The PDK used here is IHP SG13G2 with a modified .lib file: the timing, capacitance and power values were changed, while the .lef, .gds and wire RC files are unchanged. All results below are for the modified .lib, and differ from what the original PDK gives.

==> config.mk <==
export PLATFORM = ihp-sg13g2
export DESIGN_NAME = mult_div
export DESIGN_NICKNAME = d
export VERILOG_FILES = /design/src/rtl/mult_div.sv
export SDC_FILE = /design/constraint.sdc
export NUM_CORES = 1
export LEC_CHECK = 0
export ABC_AREA = 1
export BUFFER_PORTS_ARGS = -buffer_cell sg13g2_buf_2
export CORE_MARGIN = 20
export CORE_UTILIZATION = 55
export CTS_CLUSTER_DIAMETER = 120
export DETAILED_ROUTE_END_ITERATION = 6
export LIB_FILES = /design/modified/sg13g2_stdcell_typ_1p20V_25C.lib
export PLACE_DENSITY = 0.72
export SYNTH_ARGS = -nofsm -noshare
export SYNTH_HDL_FRONTEND = slang
export SYNTH_SLANG_ARGS = --single-unit
==> constraint.sdc <==
create_clock -name Clock -period 3.3 [get_ports Clock]
set_input_delay 0.165 -clock Clock [delete_from_list [all_inputs] [get_ports Clock]]
set_output_delay 0.165 -clock Clock [all_outputs]
set_load 0.03 [all_outputs]
==> src/rtl/mult_div.sv <==
// Iterative 32x32 signed multiply / divide unit. Operates on operand magnitudes
// for 32 cycles and applies the result signs on the completing edge.
module mult_div (
  input  logic        Clock,
  input  logic        Reset,
  input  logic        MultStart,
  input  logic        DivStart,
  input  logic [31:0] A,
  input  logic [31:0] B,
  output logic [31:0] Hi,
  output logic [31:0] Lo,
  output logic        Busy,
  output logic        Done,
  output logic        DivZero,
  output logic [1:0]  fsm_state
);

  // Handshake: a start is taken only while Busy=0 (IDLE); Done pulses for one
  // cycle with Hi/Lo already valid, and DivZero is meaningful only alongside it.
  localparam logic [1:0] IDLE = 2'd0;
  localparam logic [1:0] MULT = 2'd1;
  localparam logic [1:0] DIV  = 2'd2;
  localparam logic [1:0] DONE = 2'd3;

  logic [1:0]  state;
  logic [5:0]  count;
  logic [63:0] work;
  logic [63:0] work_next;
  logic [63:0] result;
  logic [63:0] shifted;
  logic [32:0] sum;
  logic [32:0] diff;
  logic [31:0] opr;
  logic [31:0] a_mag;
  logic [31:0] b_mag;
  logic        neg_q;
  logic        neg_r;
  logic        dz;

  assign a_mag = A[31] ? -A : A;
  assign b_mag = B[31] ? -B : B;

  // Multiply: shift-add with carry into the upper word. Divide: restoring
  // division, remainder in the upper word and quotient bits shifted into the lower.
  always_comb begin
    sum       = {1'b0, work[63:32]} + (work[0] ? {1'b0, opr} : 33'd0);
    shifted   = {work[62:0], 1'b0};
    diff      = {1'b0, shifted[63:32]} - {1'b0, opr};
    work_next = work;
    if (state == MULT) begin
      work_next = {sum, work[31:1]};
    end else if (state == DIV) begin
      work_next = diff[32] ? shifted : {diff[31:0], shifted[31:1], 1'b1};
    end
    result = work_next;
    if (state == MULT) begin
      if (neg_q) result = -work_next;
    end else begin
      if (neg_q) result[31:0]  = -work_next[31:0];
      if (neg_r) result[63:32] = -work_next[63:32];
    end
  end

  always_ff @(posedge Clock) begin
    if (Reset) begin
      state <= IDLE;
      count <= 6'd0;
      work  <= 64'd0;
      opr   <= 32'd0;
      neg_q <= 1'b0;
      neg_r <= 1'b0;
      dz    <= 1'b0;
      Hi    <= 32'd0;
      Lo    <= 32'd0;
    end else begin
      case (state)
        IDLE: begin
          dz <= 1'b0;
          if (MultStart) begin
            work  <= {32'd0, b_mag};
            opr   <= a_mag;
            neg_q <= A[31] ^ B[31];
            neg_r <= A[31];
            count <= 6'd0;
            state <= MULT;
          end else if (DivStart) begin
            if (B == 32'd0) begin
              dz    <= 1'b1;
              state <= DONE;
            end else begin
              work  <= {32'd0, a_mag};
              opr   <= b_mag;
              neg_q <= A[31] ^ B[31];
              neg_r <= A[31];
              count <= 6'd0;
              state <= DIV;
            end
          end
        end
        MULT, DIV: begin
          work  <= work_next;
          count <= count + 6'd1;
          if (count == 6'd31) begin
            Hi    <= result[63:32];
            Lo    <= result[31:0];
            state <= DONE;
          end
        end
        DONE: begin
          dz    <= 1'b0;
          state <= IDLE;
        end
        default: state <= IDLE;
      endcase
    end
  end

  assign Busy      = (state != IDLE);
  assign Done      = (state == DONE);
  assign DivZero   = (state == DONE) && dz;
  assign fsm_state = state;

endmodule

==> ihp-sg13g2_excerpts/config.mk <==
# From ihp-sg13g2/config.mk (excerpt)
# A value set with ?= is a default, which the design's own settings replace.
export DONT_USE_CELLS += \
sg13g2_lgcp_1 \
sg13g2_sighold \
sg13g2_slgcp_1 \
sg13g2_dfrbp_2
export MIN_ROUTING_LAYER    ?= Metal2
export MAX_ROUTING_LAYER    ?= Metal5
==> ihp-sg13g2_excerpts/tech.lef <==
# From ihp-sg13g2/lef/sg13g2_tech.lef (excerpt)
LAYER Metal2
  TYPE ROUTING ;
  DIRECTION VERTICAL ;
  PITCH 0.48 ;
  WIDTH 0.20 ;
END Metal2
LAYER Metal3
  TYPE ROUTING ;
  DIRECTION HORIZONTAL ;
  PITCH 0.42 ;
  WIDTH 0.20 ;
END Metal3
LAYER Metal4
  TYPE ROUTING ;
  DIRECTION VERTICAL ;
  PITCH 0.48 ;
  WIDTH 0.20 ;
END Metal4
LAYER Metal5
  TYPE ROUTING ;
  DIRECTION HORIZONTAL ;
  PITCH 0.42 ;
  WIDTH 0.20 ;
END Metal5
# From ihp-sg13g2/lef/sg13g2_stdcell.lef (excerpt)
SITE CoreSite
  CLASS CORE ;
  SIZE 0.48 BY 3.78 ;
END CoreSite
==> ihp-sg13g2_excerpts/setRC.tcl <==
# From ihp-sg13g2/setRC.tcl (excerpt)
# Resistance in kohm and capacitance in pF, per um of wire. Final timing uses extracted values instead.
set_layer_rc -layer Metal2 -resistance 2.53519E-03 -capacitance 1.69121E-04
set_layer_rc -layer Metal3 -resistance 1.54329E-03 -capacitance 1.82832E-04
set_layer_rc -layer Metal4 -resistance 6.31424E-04 -capacitance 1.66454E-04
set_layer_rc -layer Metal5 -resistance 6.84051E-04 -capacitance 8.57431E-05
set_wire_rc -signal -resistance 2.07259E-03 -capacitance 1.73072E-04
set_wire_rc -clock -resistance 2.48603E-03 -capacitance 1.44812E-04
==> ihp-sg13g2_excerpts/modified/cells.lib <==
/* modified .lib: these are not the original PDK's values */
/* An excerpt, not the whole library; the values are the modified ones that the flow read. It holds,
   for a selection of cell families, the type with the most instances after synthesis of run 1. Some
   cells of the worst setup path after synthesis of run 1 are included. Delay tables are given for
   some arcs of that path, cut to the rows and columns near its slews and loads. Where several
   tables fit an arc's edges, the slowest sets its delay; tables that set no delay on this path are
   left out. Further tables are examples, with their first few index points only. Other cells,
   attributes and tables are omitted. */
/* /design/modified/sg13g2_stdcell_typ_1p20V_25C.lib (modified) */
library (sg13g2_stdcell_typ_1p20V_25C) {
  delay_model : table_lookup;
  capacitive_load_unit (1,pf);
  leakage_power_unit : "1pW";
  time_unit : "1ns";
  voltage_unit : "1V";
  nom_voltage : 1.2;
  power_lut_template (POWER_7x7ds1) {
    variable_1 : input_transition_time;
    variable_2 : total_output_net_capacitance;
  }
  lu_table_template (TIMING_DELAY_7x7ds1) {
    variable_1 : input_net_transition;
    variable_2 : total_output_net_capacitance;
  }
  power_lut_template (passive_POWER_7x1ds1) {
    variable_1 : input_transition_time;
  }
  cell (sg13g2_a21oi_1) {
    area : 9.072;
    cell_leakage_power : 83.5682;
    pin (Y) {
      direction : "output";
      function : "!((A1*A2)+B1)";
      max_capacitance : 0.3;
      timing () {
        related_pin : "A2";
        timing_sense : negative_unate;
        timing_type : combinational;
        cell_rise (TIMING_DELAY_7x7ds1) {
          index_1 ("0.0186, 0.0966");
          index_2 ("0.001, 0.0234");
          values ( \
            "0.0434069, 0.147296", \
            "0.0656684, 0.173513" \
          );
        }
      }
      internal_power () {
        related_pin : "B1";
        rise_power (POWER_7x7ds1) {
          index_1 ("0.0186, 0.0966, 0.174");
          index_2 ("0.001, 0.0234");
          values ( \
            "0.00187406, 0.00224798", \
            "0.00182439, 0.00204001", \
            "0.00195308, 0.00197604" \
          );
        }
      }
    }
    pin (A1) {
      direction : "input";
      capacitance : 0.00385782;
      rise_capacitance : 0.00382198;
      fall_capacitance : 0.00389366;
    }
    pin (A2) {
      direction : "input";
      capacitance : 0.00390335;
      rise_capacitance : 0.00396265;
      fall_capacitance : 0.00384404;
    }
    pin (B1) {
      direction : "input";
      capacitance : 0.00368421;
      rise_capacitance : 0.00377446;
      fall_capacitance : 0.00359397;
    }
  }
  cell (sg13g2_and2_1) {
    area : 9.072;
    cell_leakage_power : 130.73;
    pin (X) {
      direction : "output";
      function : "(A*B)";
      max_capacitance : 0.3;
      timing () {
        related_pin : "A";
        timing_sense : positive_unate;
        timing_type : combinational;
        cell_rise (TIMING_DELAY_7x7ds1) {
          index_1 ("0.0186, 0.0966");
          index_2 ("0.001, 0.0234");
          values ( \
            "0.0483972, 0.0986099", \
            "0.0718957, 0.122819" \
          );
        }
      }
    }
    pin (A) {
      direction : "input";
      capacitance : 0.00231373;
      rise_capacitance : 0.00231538;
      fall_capacitance : 0.00231207;
    }
    pin (B) {
      direction : "input";
      capacitance : 0.00230787;
      rise_capacitance : 0.00235644;
      fall_capacitance : 0.00225929;
    }
  }
  cell (sg13g2_buf_1) {
    area : 7.2576;
    cell_leakage_power : 78.3251;
    pin (X) {
      direction : "output";
      function : "A";
      max_capacitance : 0.3;
    }
    pin (A) {
      direction : "input";
      capacitance : 0.00251236;
      rise_capacitance : 0.00254493;
      fall_capacitance : 0.0024798;
    }
  }
  cell (sg13g2_buf_8) {
    area : 23.5872;
    pin (X) {
      direction : "output";
      function : "A";
      max_capacitance : 2.4;
      timing () {
        related_pin : "A";
        timing_sense : positive_unate;
        timing_type : combinational;
        cell_fall (TIMING_DELAY_7x7ds1) {
          index_1 ("0.0186, 0.0966");
          index_2 ("0.001, 0.1872, 0.312");
          values ( \
            "0.0636712, 0.12987, 0.165945", \
            "0.1012, 0.168621, 0.204756" \
          );
        }
      }
    }
    pin (A) {
      direction : "input";
      capacitance : 0.00950802;
      rise_capacitance : 0.00966682;
      fall_capacitance : 0.00934922;
    }
  }
  cell (sg13g2_dfrbpq_1) {
    area : 48.9888;
    cell_leakage_power : 362.466;
    pin (Q) {
      direction : "output";
      function : "IQ";
      max_capacitance : 0.3;
      timing () {
        related_pin : "CLK";
        timing_sense : non_unate;
        timing_type : rising_edge;
        cell_fall (TIMING_DELAY_7x7ds1) {
          index_1 ("0.0186, 0.0966, 0.174");
          index_2 ("0.001, 0.0234, 0.039");
          values ( \
            "0.134228, 0.181933, 0.212046", \
            "0.166948, 0.214762, 0.244995", \
            "0.188944, 0.236733, 0.266933" \
          );
        }
      }
    }
    pin (CLK) {
      direction : "input";
      capacitance : 0.00318513;
      rise_capacitance : 0.00341475;
      fall_capacitance : 0.00291724;
      internal_power () {
        rise_power (passive_POWER_7x1ds1) {
          index_1 ("0.0186, 0.0966, 0.174");
          values ( \
            "0.0079537, 0.00767556, 0.00769457" \
          );
        }
      }
    }
    pin (D) {
      direction : "input";
      capacitance : 0.00163256;
      rise_capacitance : 0.00162096;
      fall_capacitance : 0.00164418;
    }
    pin (RESET_B) {
      direction : "input";
      capacitance : 0.00584966;
      rise_capacitance : 0.00586108;
      fall_capacitance : 0.00584014;
    }
    ff (IQ,IQN) {
      clear : "RESET_B'";
      clocked_on : "CLK";
      next_state : "D";
    }
  }
  cell (sg13g2_inv_1) {
    area : 5.4432;
    cell_leakage_power : 81.9042;
    pin (Y) {
      direction : "output";
      function : "!(A)";
      max_capacitance : 0.3;
      timing () {
        related_pin : "A";
        timing_sense : negative_unate;
        timing_type : combinational;
        cell_rise (TIMING_DELAY_7x7ds1) {
          index_1 ("0.0186, 0.0966, 0.174");
          index_2 ("0.001, 0.0234, 0.039");
          values ( \
            "0.0203591, 0.0840479, 0.126856", \
            "0.0394351, 0.126105, 0.170619", \
            "0.0489647, 0.15942, 0.209125" \
          );
        }
      }
    }
    pin (A) {
      direction : "input";
      capacitance : 0.00361299;
      rise_capacitance : 0.00367819;
      fall_capacitance : 0.00354779;
    }
  }
  cell (sg13g2_mux2_1) {
    area : 18.144;
    cell_leakage_power : 179.827;
    pin (X) {
      direction : "output";
      function : "(!S*A0)+(S*A1)";
      max_capacitance : 0.3;
      timing () {
        related_pin : "A0";
        timing_sense : positive_unate;
        timing_type : combinational;
        cell_rise (TIMING_DELAY_7x7ds1) {
          index_1 ("0.0186, 0.0966, 0.174");
          index_2 ("0.001, 0.0234");
          values ( \
            "0.0583219, 0.110455", \
            "0.0845385, 0.136917", \
            "0.102379, 0.155416" \
          );
        }
      }
    }
    pin (A0) {
      direction : "input";
      capacitance : 0.00325324;
      rise_capacitance : 0.00330292;
      fall_capacitance : 0.00320355;
    }
    pin (A1) {
      direction : "input";
      capacitance : 0.00337499;
      rise_capacitance : 0.00342447;
      fall_capacitance : 0.00332551;
    }
    pin (S) {
      direction : "input";
      capacitance : 0.00590886;
      rise_capacitance : 0.00596301;
      fall_capacitance : 0.00585472;
    }
  }
  cell (sg13g2_nand2_1) {
    area : 7.2576;
    cell_leakage_power : 119.431;
    pin (Y) {
      direction : "output";
      function : "!(A*B)";
      max_capacitance : 0.3;
      timing () {
        related_pin : "A";
        timing_sense : negative_unate;
        timing_type : combinational;
        cell_rise (TIMING_DELAY_7x7ds1) {
          index_1 ("0.0186, 0.0966");
          index_2 ("0.001, 0.0234, 0.039");
          values ( \
            "0.0220365, 0.0842545, 0.126193", \
            "0.0423944, 0.125628, 0.169062" \
          );
        }
      }
    }
    pin (A) {
      direction : "input";
      capacitance : 0.0026262;
      rise_capacitance : 0.00266415;
      fall_capacitance : 0.00258824;
    }
    pin (B) {
      direction : "input";
      capacitance : 0.00271009;
      rise_capacitance : 0.00281739;
      fall_capacitance : 0.00260278;
    }
  }
  cell (sg13g2_nor2_1) {
    area : 7.2576;
    cell_leakage_power : 78.7773;
    pin (Y) {
      direction : "output";
      function : "!(A+B)";
      max_capacitance : 0.3;
      timing () {
        related_pin : "A";
        timing_sense : negative_unate;
        timing_type : combinational;
        cell_rise (TIMING_DELAY_7x7ds1) {
          index_1 ("0.0186, 0.0966");
          index_2 ("0.001, 0.0234");
          values ( \
            "0.0318804, 0.131417", \
            "0.0498641, 0.15507" \
          );
        }
      }
      internal_power () {
        related_pin : "B";
        rise_power (POWER_7x7ds1) {
          index_1 ("0.0186, 0.0966, 0.174");
          index_2 ("0.001, 0.0234, 0.039");
          values ( \
            "0.00152439, 0.00180951, 0.00181122", \
            "0.00146746, 0.00163666, 0.0016609", \
            "0.00157262, 0.00162156, 0.00163455" \
          );
        }
      }
    }
    pin (A) {
      direction : "input";
      capacitance : 0.00367922;
      rise_capacitance : 0.00364474;
      fall_capacitance : 0.00371371;
    }
    pin (B) {
      direction : "input";
      capacitance : 0.00353206;
      rise_capacitance : 0.00362125;
      fall_capacitance : 0.00344286;
    }
  }
  cell (sg13g2_o21ai_1) {
    area : 9.072;
    cell_leakage_power : 172.23;
    pin (Y) {
      direction : "output";
      function : "!((A1+A2)*B1)";
      max_capacitance : 0.3;
      timing () {
        related_pin : "B1";
        timing_sense : negative_unate;
        timing_type : combinational;
        when : "(!A1 * A2)";
        cell_fall (TIMING_DELAY_7x7ds1) {
          index_1 ("0.0186, 0.0966, 0.174");
          index_2 ("0.001, 0.0234");
          values ( \
            "0.0345017, 0.141726", \
            "0.0579901, 0.186343", \
            "0.0704628, 0.224484" \
          );
        }
      }
    }
    pin (A1) {
      direction : "input";
      capacitance : 0.00407958;
      rise_capacitance : 0.00419166;
      fall_capacitance : 0.00396749;
    }
    pin (A2) {
      direction : "input";
      capacitance : 0.00404213;
      rise_capacitance : 0.00426832;
      fall_capacitance : 0.00381593;
    }
    pin (B1) {
      direction : "input";
      capacitance : 0.00388365;
      rise_capacitance : 0.00399254;
      fall_capacitance : 0.00377476;
    }
  }
  cell (sg13g2_or2_1) {
    area : 9.072;
    cell_leakage_power : 124.087;
    pin (X) {
      direction : "output";
      function : "(A+B)";
      max_capacitance : 0.3;
      timing () {
        related_pin : "A";
        timing_sense : positive_unate;
        timing_type : combinational;
        cell_rise (TIMING_DELAY_7x7ds1) {
          index_1 ("0.0186, 0.0966");
          index_2 ("0.001, 0.0234, 0.039");
          values ( \
            "0.062567, 0.135799, 0.184009", \
            "0.103819, 0.177631, 0.225901" \
          );
        }
      }
    }
    pin (A) {
      direction : "input";
      capacitance : 0.00224656;
      rise_capacitance : 0.00223796;
      fall_capacitance : 0.00225515;
    }
    pin (B) {
      direction : "input";
      capacitance : 0.00209038;
      rise_capacitance : 0.00213755;
      fall_capacitance : 0.0020432;
    }
  }
  cell (sg13g2_tiehi) {
    area : 7.2576;
    cell_leakage_power : 70.26;
    pin (L_HI) {
      direction : "output";
      function : "1";
    }
  }
  cell (sg13g2_xnor2_1) {
    area : 14.5152;
    cell_leakage_power : 186.976;
    pin (Y) {
      direction : "output";
      function : "!(A^B)";
      max_capacitance : 0.3;
    }
    pin (A) {
      direction : "input";
      capacitance : 0.00489096;
      rise_capacitance : 0.00491983;
      fall_capacitance : 0.00486208;
    }
    pin (B) {
      direction : "input";
      capacitance : 0.00442683;
      rise_capacitance : 0.00444536;
      fall_capacitance : 0.0044083;
    }
  }
  cell (sg13g2_xor2_1) {
    area : 14.5152;
    pin (X) {
      direction : "output";
      function : "(A^B)";
      max_capacitance : 0.3;
      timing () {
        related_pin : "A";
        timing_sense : positive_unate;
        timing_type : combinational;
        when : "!B";
        cell_fall (TIMING_DELAY_7x7ds1) {
          index_1 ("0.0186, 0.0966, 0.174");
          index_2 ("0.001, 0.0234, 0.039");
          values ( \
            "0.0561004, 0.0954816, 0.118147", \
            "0.0746125, 0.114643, 0.13742", \
            "0.0870547, 0.128194, 0.151128" \
          );
        }
      }
    }
    pin (A) {
      direction : "input";
      capacitance : 0.00499838;
      rise_capacitance : 0.00505788;
      fall_capacitance : 0.00493889;
    }
    pin (B) {
      direction : "input";
      capacitance : 0.00446798;
      rise_capacitance : 0.00453859;
      fall_capacitance : 0.00439737;
    }
  }
}
(results with the modified .lib)
# Use of the excerpt's cells after synthesis of run 1
# synth_cell_usage
lib_cell,count,area_um2
nor2_1,550,3991.7
a21oi_1,291,2640.0
inv_1,256,1393.5
nand2_1,174,1262.8
dfrbpq_1,171,8377.1
o21ai_1,119,1079.6
buf_1,110,798.3
xnor2_1,103,1495.1
buf_8,37,872.7
xor2_1,28,406.4
and2_1,22,199.6
or2_1,6,54.4
mux2_1,1,18.1
tiehi,1,7.3
other types (24),547,6161.8
total,2416,28758.4

# Slew, load and delay along the worst setup path after synthesis of run 1
# OpenSTA, ideal clock, no wires.
# synth_launch
path_type,reg2reg
launch_clock_arrival_ns,0.0000
# synth_arcs
lib_cell,arc,edge_in_out,input_slew_ns,fanout,output_load_pF,cell_delay_ns
dfrbpq_1,CLK to Q,rise to fall,0.0000,1,0.0094,0.1442
buf_8,A to X,fall to fall,0.0334,5,0.0240,0.0790
xor2_1,A to X,fall to fall,0.0253,2,0.0092,0.0721
nor2_2,B to Y,fall to rise,0.0500,3,0.0142,0.0629
nor3_2,C to Y,rise to fall,0.0609,2,0.0100,0.0354
nor3_2,C to Y,fall to rise,0.0325,2,0.0106,0.0714
nor3_2,C to Y,rise to fall,0.0790,2,0.0100,0.0401
nor2_2,B to Y,fall to rise,0.0331,2,0.0115,0.0517
nor2_2,B to Y,rise to fall,0.0510,2,0.0100,0.0320
nor3_2,C to Y,fall to rise,0.0328,1,0.0070,0.0593
nor2b_2,A to Y,rise to fall,0.0627,1,0.0066,0.0301
nor2_2,B to Y,fall to rise,0.0215,2,0.0119,0.0496
[20 not listed],-,-,-,-,-,-
o21ai_1,B1 to Y,rise to fall,0.0880,2,0.0074,0.0914
nor3_1,A to Y,fall to rise,0.0749,2,0.0056,0.1039
nand3_1,C to Y,rise to fall,0.0848,2,0.0068,0.1116
nor2_1,B to Y,fall to rise,0.0828,2,0.0053,0.0622
nand2_1,A to Y,rise to fall,0.0558,1,0.0037,0.0519
nor2_1,A to Y,fall to rise,0.0406,1,0.0028,0.0452
nand2_1,B to Y,rise to fall,0.0396,2,0.0065,0.0633
nand2_1,A to Y,fall to rise,0.0651,1,0.0023,0.0386
and2_1,A to X,rise to rise,0.0287,1,0.0036,0.0573
nor2_1,B to Y,rise to fall,0.0222,2,0.0059,0.0262
nand2b_1,A_N to Y,fall to fall,0.0270,1,0.0038,0.0760
a21oi_1,A2 to Y,fall to rise,0.0405,1,0.0016,0.0526
# synth_capture
t_arrival_ns,2.6403
required_ns,3.1943
setup_slack_ns,0.5540

(results with the modified .lib)
==> flow_metrics.py, run 1 <==
metrics = {
    "status": {
        "status": "complete, but fails checks",
        "violations": "max-fanout violations",
    },
    "placement": {
        "post_dp_cell_area_um2": 30600,
        "portBuffers": 136,
        "place_inst": 2760,
        "dp_hpwl_um": 58500,
        "gp_congestion": 0.568,
    },
    "timing": {
        "drv_fanout": 1,
        "rsz0062_at_grt": "yes",
        "min_period_ns": 3.30,
        "setup_viol": 0,
        "max_slew_margin_pct": 84.7,
        "hold_viol": 0,
        "finalCritPeriodShare_pct": 99.9,
        "fmax_mhz": 303,
        "tightest_slew_ns": 0.384,
        "final_max_slew_viol_count": 0,
        "finClkSkew_ns": 0.0165,
        "setup-tns-final_ns": 0,
    },
    "synthesis": {
        "synthTopCellsByCount": "nor2_1, a21oi_1, inv_1",
        "synth_top_cell_by_area": "dfrbpq_1",
        "yosys.area_share.simple_pct": 32.6,
        "avgSynthCellArea_um2": 11.9,
        "synth_warnings": 1,
        "synthXorXnorAreaFrac_pct": 6.61,
        "yosys.area.top_type_share_pct": 29.1,
        "synth-seq-cells": 171,
        "synth_top_flop_cell": "dfrbpq_1",
        "yosysUniqueCellTypes": 38,
        "synthMuxAreaShare_pct": 0.0631,
        "netlist_area_um2": 28800,
        "yosysMostFrequentCell": "nor2_1",
        "synthTopCellsByArea": "dfrbpq_1, nor2_1, a21oi_1, xnor2_1, inv_1",
        "synth_compound_area_share_pct": 18.7,
        "synth_comb_area_leader": "simple AND/OR/NAND/NOR gates",
        "postSynthCellCount": 2416,
        "ys_seq_area_share_pct": 29.1,
    },
    "clock_network": {
        "cts_tree": "built",
        "clockBufferDepth": 3,
        "clock-sinks": 171,
        "clk_latency_ns": 0.40,
        "h-tree-depth": 5,
        "cts_buffers": 49,
        "root_buffer": "buf_8",
        "clkTransAtPathRegs_ns": 0.03,
    },
    "grt": {
        "grt_busiest_layer": "Metal2",
        "grt_max_degree": 17,
        "grtUsagemetal2_pct": 32.6,
        "grt_pass1_vias": 16400,
        "grt_pass1_wl_um": 109000,
        "gr-usage-metal4_pct": 1.17,
        "grt_util_metal3_pct": 18.7,
        "antenna_found_initial": 0,
        "grt_use_total_pct": 12.7,
        "overflow": 0,
    },
    "setup_path": {
        "path_class": "register to register",
        "slowest_delay_ns": 0.19,
        "cpMostUsedCell": "buf_1",
        "critical_path.slowest_cell": "dfrbpq_2",
        "critPathRequiredTime_ns": 3.59,
        "critPathArrivalTime_ns": 3.59,
        "endpoint_kind": "register",
        "critPathMaxFanout": 5,
        "setup.worst_path.start_class": "register",
    },
    "finish": {
        "multi_input_area_um2": 16900,
        "drive_gt1_share_pct": 13.0,
        "areaGrowthSynthToFinish_pct": 15.5,
        "regArea_um2": 8390,
        "fillers": 2848,
        "finalNonFillerCells": 2915,
        "fin_util_pct": 65.2,
        "antenna_cells": 0,
        "fin_nets": 2974,
        "stdcell_area_um2": 33200,
    },
    "drt": {
        "drtPass1Iterations": 5,
        "vias": 17600,
        "wl_per_cell_um": 24.9,
        "drcViolationCount": 0,
        "ant_nets": 0,
        "drtIter0Drc": 1280,
        "drt-total-wl_um": 72500,
        "viasPerCell": 6.03,
    },
    "floorplanning": {
        "taps": 0,
        "die-width_um": 269,
        "die-area_um2": 72200,
        "initial_core_util_pct": 56.4,
        "die-height_um": 269,
        "core_um2": 51000,
        "ioPinCount": 137,
        "num_rows": 59,
    },
    "min_path": {
        "hp-class": "primary input to register",
    },
    "pwr": {
        "finalPower_uw": 9480,
        "swShare_pct": 46.9,
        "irDropWorstVdd_mv": 9.77,
        "powerDensity_nw_per_um2": 285,
        "pwr-share-comb_pct": 50.6,
        "internal-power_uw": 5030,
        "p_switching_uw": 4450,
        "clockPowerShare_pct": 21.8,
        "leakage_uw": 1.38,
        "p_seq_share_pct": 27.6,
    },
    "run": {
        "max-cap-violations": 0,
    },
}
==> final timing paths <==
| path | from | end | slack, ns | depth (start not counted) |
|---|---|---|---|---|
| max | work[32] | Hi[24] | 0.002 | 44 |
| min | A[30] | opr[30] | 0.05 | 5 |
| max reg2reg | work[32] | Hi[24] | 0.002 | 44 |
| min reg2reg | Lo[30] | Lo[30] | 0.26 | 2 |
==> kinds of logic (layout without fill, tap and decap cells) <==
group                  Yosys count  in the layout
buffers and inverters          437            766
AND/OR/NAND/NOR               1127           1127
flip-flops                     171            171
XOR/XNOR                       131            131
AO/OA/AOI/OAI                  548            548
multiplexers                     1              1
other                            1            171
==> critical path, delay by kind of cell (launching register included) <==
family	cells	cell delay, ns
buf+inv	17	1.27
simple gates	19	1.15
compound gates	5	0.35
xor+xnor	3	0.23
flops	1	0.19
==> what timing repair did <==
item | in CTS | in global routing
setup buffers | 0 | 94
pin swaps | 0 | 38
gates resized for setup | 1 | 70
setup endpoints to repair | 2 | 37
hold endpoints to repair | 1 | 0
hold buffers | 1 | 0
==> power by group through the flow <==
stage	Sequential [µW]	Combinational [µW]	Clock, µW
after floorplan	2500	3590	0
after global placement	2630	4300	0
after detailed placement	2630	4380	0
after CTS	2610	4420	2080
after global routing	2650	5300	2180
final	2620	4790	2070
==> cells in the final DEF, fill, tap and decap left out, types with 44 or more instances in the layout <==
master	count
nor2b_1	64
a21oi_1	282
tiehi	171
nand2_1	161
a22oi_1	93
nor3_1	108
nor3_2	44
o21ai_1	119
inv_1	264
nand2b_1	51
nor2_1	540
xnor2_1	103
buf_1	275
buf_2	152
dfrbpq_1	166
==> sequential cells by signal, indices dropped and copies added, names as in the netlist <==
name / count
neg_r: 1
Hi: 32
fsm_state: 2
opr: 32
Lo: 32
neg_q: 1
work: 64
count: 6
dz: 1
==> layer usage <==
layer	wire [µm]	vias up
Metal1	-	8780
Metal2	36700	7951
Metal3	29300	832
Metal4	6360	18
Metal5	207	-
==> per-stage QoR <==
stage / hold slack [ns] / setup slack (ns)
floorplan: 0.245 / 0.554
global placement: 0.251 / 0.0962
detailed placement: 0.256 / 0.00498
CTS: 0.0229 / 0.00103
global route: 0.0333 / -0.229
finish: 0.0542 / 0.00218
==> layout make-up <==
type / instances / area share, %
Inverter: 270 / 4.61
Timing Repair Buffer: 436 / 10.7
Clock inverter: 11 / 0.180
Sequential cell: 171 / 25.3
Multi-Input combinational cell: 1807 / 51.0
Tie cell: 171 / 3.74
Clock buffer: 49 / 4.53
No activity file was read; power rests on OpenSTA's default activity.
==> run 2, diff against run 1 <==
--- a/config.mk
+++ b/config.mk
@@ -5,14 +5,13 @@
 export SDC_FILE = /design/constraint.sdc
 export NUM_CORES = 1
 export LEC_CHECK = 0
-export ABC_AREA = 1
 export BUFFER_PORTS_ARGS = -buffer_cell sg13g2_buf_2
 export CORE_MARGIN = 20
 export CORE_UTILIZATION = 55
 export CTS_CLUSTER_DIAMETER = 120
 export DETAILED_ROUTE_END_ITERATION = 6
 export LIB_FILES = /design/modified/sg13g2_stdcell_typ_1p20V_25C.lib
-export PLACE_DENSITY = 0.72
+export PLACE_DENSITY = 0.71
 export SYNTH_ARGS = -nofsm -noshare
 export SYNTH_HDL_FRONTEND = slang
 export SYNTH_SLANG_ARGS = --single-unit
(results with the modified .lib)
==> run 2 against run 1 <==
Compared with the run above: the run still ends with max-fanout violations unresolved; setup slack gained 0.086 ns; clock skew grew 0.0092 ns; sequential power shrank 15%; flip-flop and latch count is the same; global-route usage grew 1.7 points; routed wire length grew 37%; non-clock buffer count grew 25; via count grew 28%; combinational power shrank 56%; largest cell class unchanged.
==> flow_metrics.py, run 2 <==
metrics = {
    "status": {
        "status": "complete, but fails checks",
        "violations": "max-fanout violations",
    },
    "finish": {
        "antenna_cells": 0,
        "fillers": 3600,
        "fin_nets": 3343,
        "largest_reg_flops": 64,
        "final_common_cell": "nor2_1",
        "drive_gt1_share_pct": 7.19,
        "areaGrowthSynthToFinish_pct": 7.68,
        "layout_common_cells": "nor2_1, nand2_1, buf_1",
        "finalNonFillerCells": 3284,
        "largest_register": "work",
    },
    "synthesis": {
        "synth_compound_area_share_pct": 19.2,
        "postSynthCellCount": 2962,
        "yosys.area_share.simple_pct": 33.9,
        "synthMuxAreaShare_pct": 4.20,
        "yosysUniqueCellTypes": 40,
        "synthXorXnorAreaFrac_pct": 7.73,
        "yosys.area.top_type_share_pct": 23.4,
        "synthTopCellsByCount": "nor2_1, nand2_1, a21oi_1",
        "synth_top_cell_by_area": "dfrbpq_1",
        "synthTopCellsByArea": "dfrbpq_1, a21oi_1, nor2_1, o21ai_1, nand2_1",
        "ys_seq_area_share_pct": 23.4,
        "synth_comb_area_leader": "simple AND/OR/NAND/NOR gates",
        "synth-seq-cells": 171,
        "synth_top_flop_cell": "dfrbpq_1",
        "yosysMostFrequentCell": "nor2_1",
        "synth_warnings": 1,
        "netlist_area_um2": 35800,
        "avgSynthCellArea_um2": 12.1,
    },
    "setup_path": {
        "critPathArrivalTime_ns": 3.51,
        "path_class": "register to register",
        "crit_family": "simple AND/OR/NAND/NOR gates",
        "crit_buf_inv": 2,
        "path_cells": "nand2b_2, a221oi_1, or2_1, nand3b_1, nand3b_1, nand4_1, buf_4, buf_1, a22oi_1, xnor2_1, a221oi_1, nand3_1, nor4_1, and2_1, a221oi_1, mux2_1, o21ai_1",
        "critPathRequiredTime_ns": 3.60,
        "setup.worst_path.start_class": "register",
        "cpMostUsedCell": "a221oi_1",
        "endpoint_kind": "register",
        "slowest_delay_ns": 0.37,
        "critical_path.slowest_cell": "a221oi_1",
        "critPathMaxFanout": 8,
    },
    "floorplanning": {
        "core_um2": 63600,
        "die-width_um": 295,
        "die-height_um": 295,
        "num_rows": 66,
        "die-area_um2": 87200,
        "ioPinCount": 137,
        "initial_core_util_pct": 56.4,
        "taps": 0,
    },
    "drt": {
        "viasPerCell": 6.86,
        "drt-total-wl_um": 99100,
        "ant_nets": 0,
        "wl_metal2_um": 45800,
        "drtPass1Iterations": 5,
        "drtIter0Drc": 2240,
        "route.metal4.wl_um": 10400,
        "vias": 22500,
        "wl_per_cell_um": 30.2,
        "drcViolationCount": 0,
        "metal3WireLength_um": 42500,
    },
    "pwr": {
        "swShare_pct": 37.2,
        "p_seq_share_pct": 34.6,
        "powerDensity_nw_per_um2": 166,
        "irDropWorstVdd_mv": 9.83,
        "internal-power_uw": 4030,
        "leakage_uw": 1.94,
        "clockPowerShare_pct": 32.4,
        "p_switching_uw": 2390,
        "pwr-share-comb_pct": 33.0,
    },
    "clock_network": {
        "clk_latency_ns": 0.41,
        "clock-sinks": 171,
        "cts_buffers": 49,
        "cts_tree": "built",
        "root_buffer": "buf_8",
        "clockBufferDepth": 3,
        "h-tree-depth": 5,
        "clkTransAtPathRegs_ns": 0.03,
    },
    "grt": {
        "gr-usage-metal4_pct": 1.59,
        "overflow": 0,
        "grt_pass1_wl_um": 148000,
        "grt_pass1_vias": 21000,
        "grt_util_metal3_pct": 22.1,
        "antenna_found_initial": 0,
        "grtUsagemetal2_pct": 35.4,
        "grt_max_degree": 17,
        "grt_busiest_layer": "Metal2",
        "grt_use_total_pct": 14.4,
    },
    "placement": {
        "gp_congestion": 0.615,
        "place_inst": 3219,
        "portBuffers": 136,
        "dp_hpwl_um": 82300,
    },
    "timing": {
        "rsz0062_at_grt": "no",
        "hold_viol": 0,
        "drv_fanout": 1,
        "tightest_slew_ns": 0.551,
        "fmax_mhz": 311,
        "min_period_ns": 3.21,
        "final_max_slew_viol_count": 0,
        "setup-tns-final_ns": 0,
        "finClkSkew_ns": 0.0257,
        "max_slew_margin_pct": 78.0,
        "setup_viol": 0,
        "finalCritPeriodShare_pct": 97.3,
    },
    "run": {
        "max-cap-violations": 0,
    },
    "min_path": {
        "hp-class": "primary input to register",
    },
}
==> run 2: metal layers <==
layer	vias to the layer above	share of wire (%)
Metal4	49	11
Metal5	-	0.36
Metal2	10400	46
Metal1	10700	-
Metal3	1423	43
==> run 2: final cells by class <==
| cell class | count | area, µm² | area share [%] |
|---|---|---|---|
| clock buffers | 49 | 1500 | 3.90 |
| clock inverters | 11 | 59.9 | 0.155 |
| inverters | 82 | 452 | 1.17 |
| multi-input cells | 2339 | 23300 | 60.4 |
| flip-flops and latches | 171 | 8380 | 21.7 |
| tie cells | 171 | 1240 | 3.21 |
| repair buffers | 461 | 3640 | 9.42 |
==> run 2: power groups by stage <==
stage / registers (µW) / clock network, µW / logic [µW]
after floorplan: 2170 / 0 / 1650
after global placement: 2230 / 0 / 2010
after detailed placement: 2240 / 0 / 2040
after CTS: 2220 / 2090 / 2060
after global routing: 2230 / 2190 / 2290
final: 2220 / 2080 / 2120
==> run 2: cell families (layout without fill, tap and decap cells) <==
family | after synthesis | count (layout)
simple gates | 1373 | 1373
compound gates | 692 | 692
flops | 171 | 171
buf+inv | 451 | 603
mux | 83 | 83
other cells | 1 | 171
xor+xnor | 191 | 191
==> run 2: worst register-to-register path, stage delays in order, from the launching register on <==
cell and delay, ns:
dfrbpq_1 0.21, nand2b_2 0.14, a221oi_1 0.30, or2_1 0.21
nand3b_1 0.17, nand3b_1 0.24, nand4_1 0.16, buf_4 0.15
buf_1 0.14, a22oi_1 0.09, xnor2_1 0.06, a221oi_1 0.37
nand3_1 0.30, nor4_1 0.21, and2_1 0.10, a221oi_1 0.09
mux2_1 0.13, o21ai_1 0.05
==> run 2: final timing paths <==
kind	slack (ns)	end	start	cells past startpoint
setup / recovery	0.09	Hi[24]	opr[1]	17
hold reg to reg	0.25	Hi[23]	Hi[23]	2
setup reg to reg	0.09	Hi[24]	opr[1]	17
hold / removal	0.04	fsm_state[0]	DivStart	3
==> run 2: stage by stage <==
step	instance area [µm²]	setup slack [ns]	hold slack [ns]	power (µW)	utilization, %
floorplan	37100	0.675	0.242	3810	-
global placement	37000	0.230	0.248	4250	58.2
detailed placement	37000	0.180	0.250	4280	58.2
CTS	38600	0.199	0.00286	6370	60.7
global route	38600	0.0270	0.0453	6710	60.7
finish	38600	0.0879	0.0448	6420	60.7
==> run 2: what timing repair did <==
item,CTS,global route
setup buffers,0,4
hold endpoints to repair,4,0
resized for setup,0,0
endpoints found under the setup margin,0,2
hold buffers,1,0
==> run 3, diff against run 2 <==
--- a/config.mk
+++ b/config.mk
@@ -12,6 +12,7 @@
 export DETAILED_ROUTE_END_ITERATION = 6
 export LIB_FILES = /design/modified/sg13g2_stdcell_typ_1p20V_25C.lib
 export PLACE_DENSITY = 0.71
+export SETUP_SLACK_MARGIN = 0.15
 export SYNTH_ARGS = -nofsm -noshare
 export SYNTH_HDL_FRONTEND = slang
 export SYNTH_SLANG_ARGS = --single-unit
(results with the modified .lib)
==> run 3 against run 2 <==
Compared with the run above: the flow still finishes with violations (max-fanout violations); setup slack improved by 0.15 ns; routed wire length rose by 0.25%; die area did not move; cell count rose by 0.40%; critical path depth rose by 1; core utilization rose by 0.17 points; sequential share of layout area fell by 0.061 points; via count rose by 0.28%.
==> flow_metrics.py, run 3 (synthesized netlist as in run 2, its figures left out) <==
metrics = {
    "drt": {
        "drtPass1Iterations": 5,
        "drt-total-wl_um": 99400,
        "drcViolationCount": 0,
        "drtIter0Drc": 2397,
        "ant_nets": 0,
        "vias": 22600,
        "wl_per_cell_um": 30.1,
        "viasPerCell": 6.85,
    },
    "setup_path": {
        "path_class": "register to register",
        "r2r_cells": 18,
        "critPathRequiredTime_ns": 3.59,
        "critPathMaxFanout": 8,
        "path_cells": "nor2b_1, nor4_2, nand4_1, nand3b_1, nand3b_1, buf_1, buf_1, a221oi_1, nor4_1, or2_1, nand4_1, or4_1, buf_4, nor4_2, and3_2, nand4_1, mux2_1, nor4_2",
        "critPathArrivalTime_ns": 3.35,
        "setup.worst_path.start_class": "register",
        "critical_path.slowest_cell": "dfrbpq_1",
        "slowest_delay_ns": 0.26,
        "rrSetupSlack_ns": 0.24,
        "r2r-start": "work[44]",
        "endpoint_kind": "register",
        "r2r_end": "Hi[31]",
    },
    "timing": {
        "max_slew_margin_pct": 77.6,
        "drv_fanout": 1,
        "setup-tns-final_ns": 0,
        "fmax_mhz": 327,
        "rsz0062_at_grt": "no",
        "hold_viol": 0,
        "setup_viol": 0,
        "min_period_ns": 3.06,
        "finClkSkew_ns": 0.0243,
        "final_max_slew_viol_count": 0,
        "tightest_slew_ns": 0.561,
        "finalCritPeriodShare_pct": 92.8,
    },
    "grt": {
        "grt_pass1_vias": 21000,
        "antenna_found_initial": 0,
        "overflow": 0,
        "grt_max_degree": 17,
        "grt_use_total_pct": 14.4,
        "grt_pass1_wl_um": 148000,
    },
    "pwr": {
        "finalPower_uw": 6440,
        "pwr-share-comb_pct": 33.1,
        "irDropWorstVdd_mv": 9.78,
        "p_switching_uw": 2390,
        "clockPowerShare_pct": 32.3,
        "swShare_pct": 37.2,
        "p_seq_share_pct": 34.5,
        "leakage_uw": 1.93,
        "powerDensity_nw_per_um2": 166,
        "internal-power_uw": 4040,
    },
    "placement": {
        "portBuffers": 136,
        "gp_congestion": 0.615,
        "dp_hpwl_um": 82300,
        "post_dp_cell_area_um2": 37000,
    },
    "floorplanning": {
        "die-height_um": 295,
        "die-area_um2": 87200,
        "ioPinCount": 137,
        "taps": 0,
        "core_um2": 63600,
        "num_rows": 66,
        "initial_core_util_pct": 56.4,
        "die-width_um": 295,
    },
    "clock_network": {
        "cts_tree": "built",
        "clock-sinks": 171,
        "h-tree-depth": 5,
        "root_buffer": "buf_8",
        "cts_buffers": 49,
        "clk_latency_ns": 0.41,
        "clkTransAtPathRegs_ns": 0.04,
        "clockBufferDepth": 3,
    },
    "finish": {
        "final_common_cell": "nor2_1",
        "stdcell_area_um2": 38700,
        "antenna_cells": 0,
        "layout_common_cells": "nor2_1, buf_1, nand2_1",
        "areaGrowthSynthToFinish_pct": 7.99,
        "largest_register": "work",
        "fin_nets": 3356,
        "fillers": 3592,
        "drive_gt1_share_pct": 7.31,
        "largest_reg_flops": 64,
    },
    "run": {
        "max-cap-violations": 0,
    },
    "status": {
        "status": "complete, but fails checks",
        "violations": "max-fanout violations",
    },
    "min_path": {
        "hp-class": "primary input to register",
        "whs_endpoint": "fsm_state[0]",
        "hold_path_depth": 3,
        "min-delay-start": "DivStart",
    },
}
run 3: cell count changes in the layout (fill, tap and decap cells not counted), sizes merged:
cell  previous run  this run
buf            509       522
run 3: power by group through the flow:
stage | clock network (µW) | logic (µW) | registers [µW]
2_1_floorplan | 0 | 1650 | 2170
3_3_place_gp | 0 | 2010 | 2230
3_5_place_dp | 0 | 2040 | 2240
4_1_cts | 2090 | 2060 | 2220
5_1_grt | 2190 | 2310 | 2230
6_report | 2080 | 2130 | 2220
run 3: how the worst max path moves through the flow:
| stage | from | endpoint | slack (ns) | cells after the start |
|---|---|---|---|---|
| detailed placement | opr[1] | Hi[24] | 0.18 | 17 |
| finish | work[44] | Hi[31] | 0.24 | 18 |
| floorplan | opr[1] | Hi[31] | 0.67 | 23 |
| global route | work[54] | Hi[31] | 0.14 | 18 |
| CTS | opr[1] | Hi[24] | 0.20 | 17 |
| global placement | opr[1] | Hi[24] | 0.23 | 17 |
run 3: layout make-up:
type / count / area (µm²) / area share (%)
multi-input combinational: 2339 / 23300 / 60.3
sequential: 171 / 8380 / 21.6
timing repair buffer: 474 / 3740 / 9.67
clock buffer: 49 / 1500 / 3.89
tie: 171 / 1240 / 3.21
inverter: 82 / 452 / 1.17
clock inverter: 11 / 59.9 / 0.155
run 3: routing by layer:
| layer | global-route usage, % | vias up | wire length [µm] |
|---|---|---|---|
| Metal1 | - | 10700 | - |
| Metal2 | 35.4 | 10400 | 46000 |
| Metal3 | 22.1 | 1424 | 42700 |
| Metal4 | 1.59 | 41 | 10500 |
| Metal5 | 0 | - | 231 |
run 3: what timing repair did:
| action | CTS | global route |
|---|---|---|
| gates resized for setup | 0 | 1 |
| endpoints found under the setup margin | 0 | 12 |
| hold buffers | 1 | 0 |
| endpoints found under the hold margin | 4 | 0 |
| setup buffers | 0 | 17 |
run 3: per-stage QoR:
step | std cells | worst slack (ns) | util [%] | hold WS, ns
after floorplan | 3132 | 0.675 | - | 0.242
after global placement | 3219 | 0.230 | 58.2 | 0.248
after detailed placement | 3219 | 0.180 | 58.2 | 0.250
after CTS | 3280 | 0.199 | 60.7 | 0.00286
after global routing | 3297 | 0.138 | 60.9 | 0.0453
final | 3297 | 0.237 | 60.9 | 0.0426
run 3: critical path: cells and delay by family, from the launching register on:
kind / cells / cell delay (ns)
AOI/OAI and AO/OA: 1 / 0.07
muxes: 1 / 0.14
buffers and inverters: 3 / 0.33
and+or+nand+nor: 13 / 2.14
DFF: 1 / 0.26
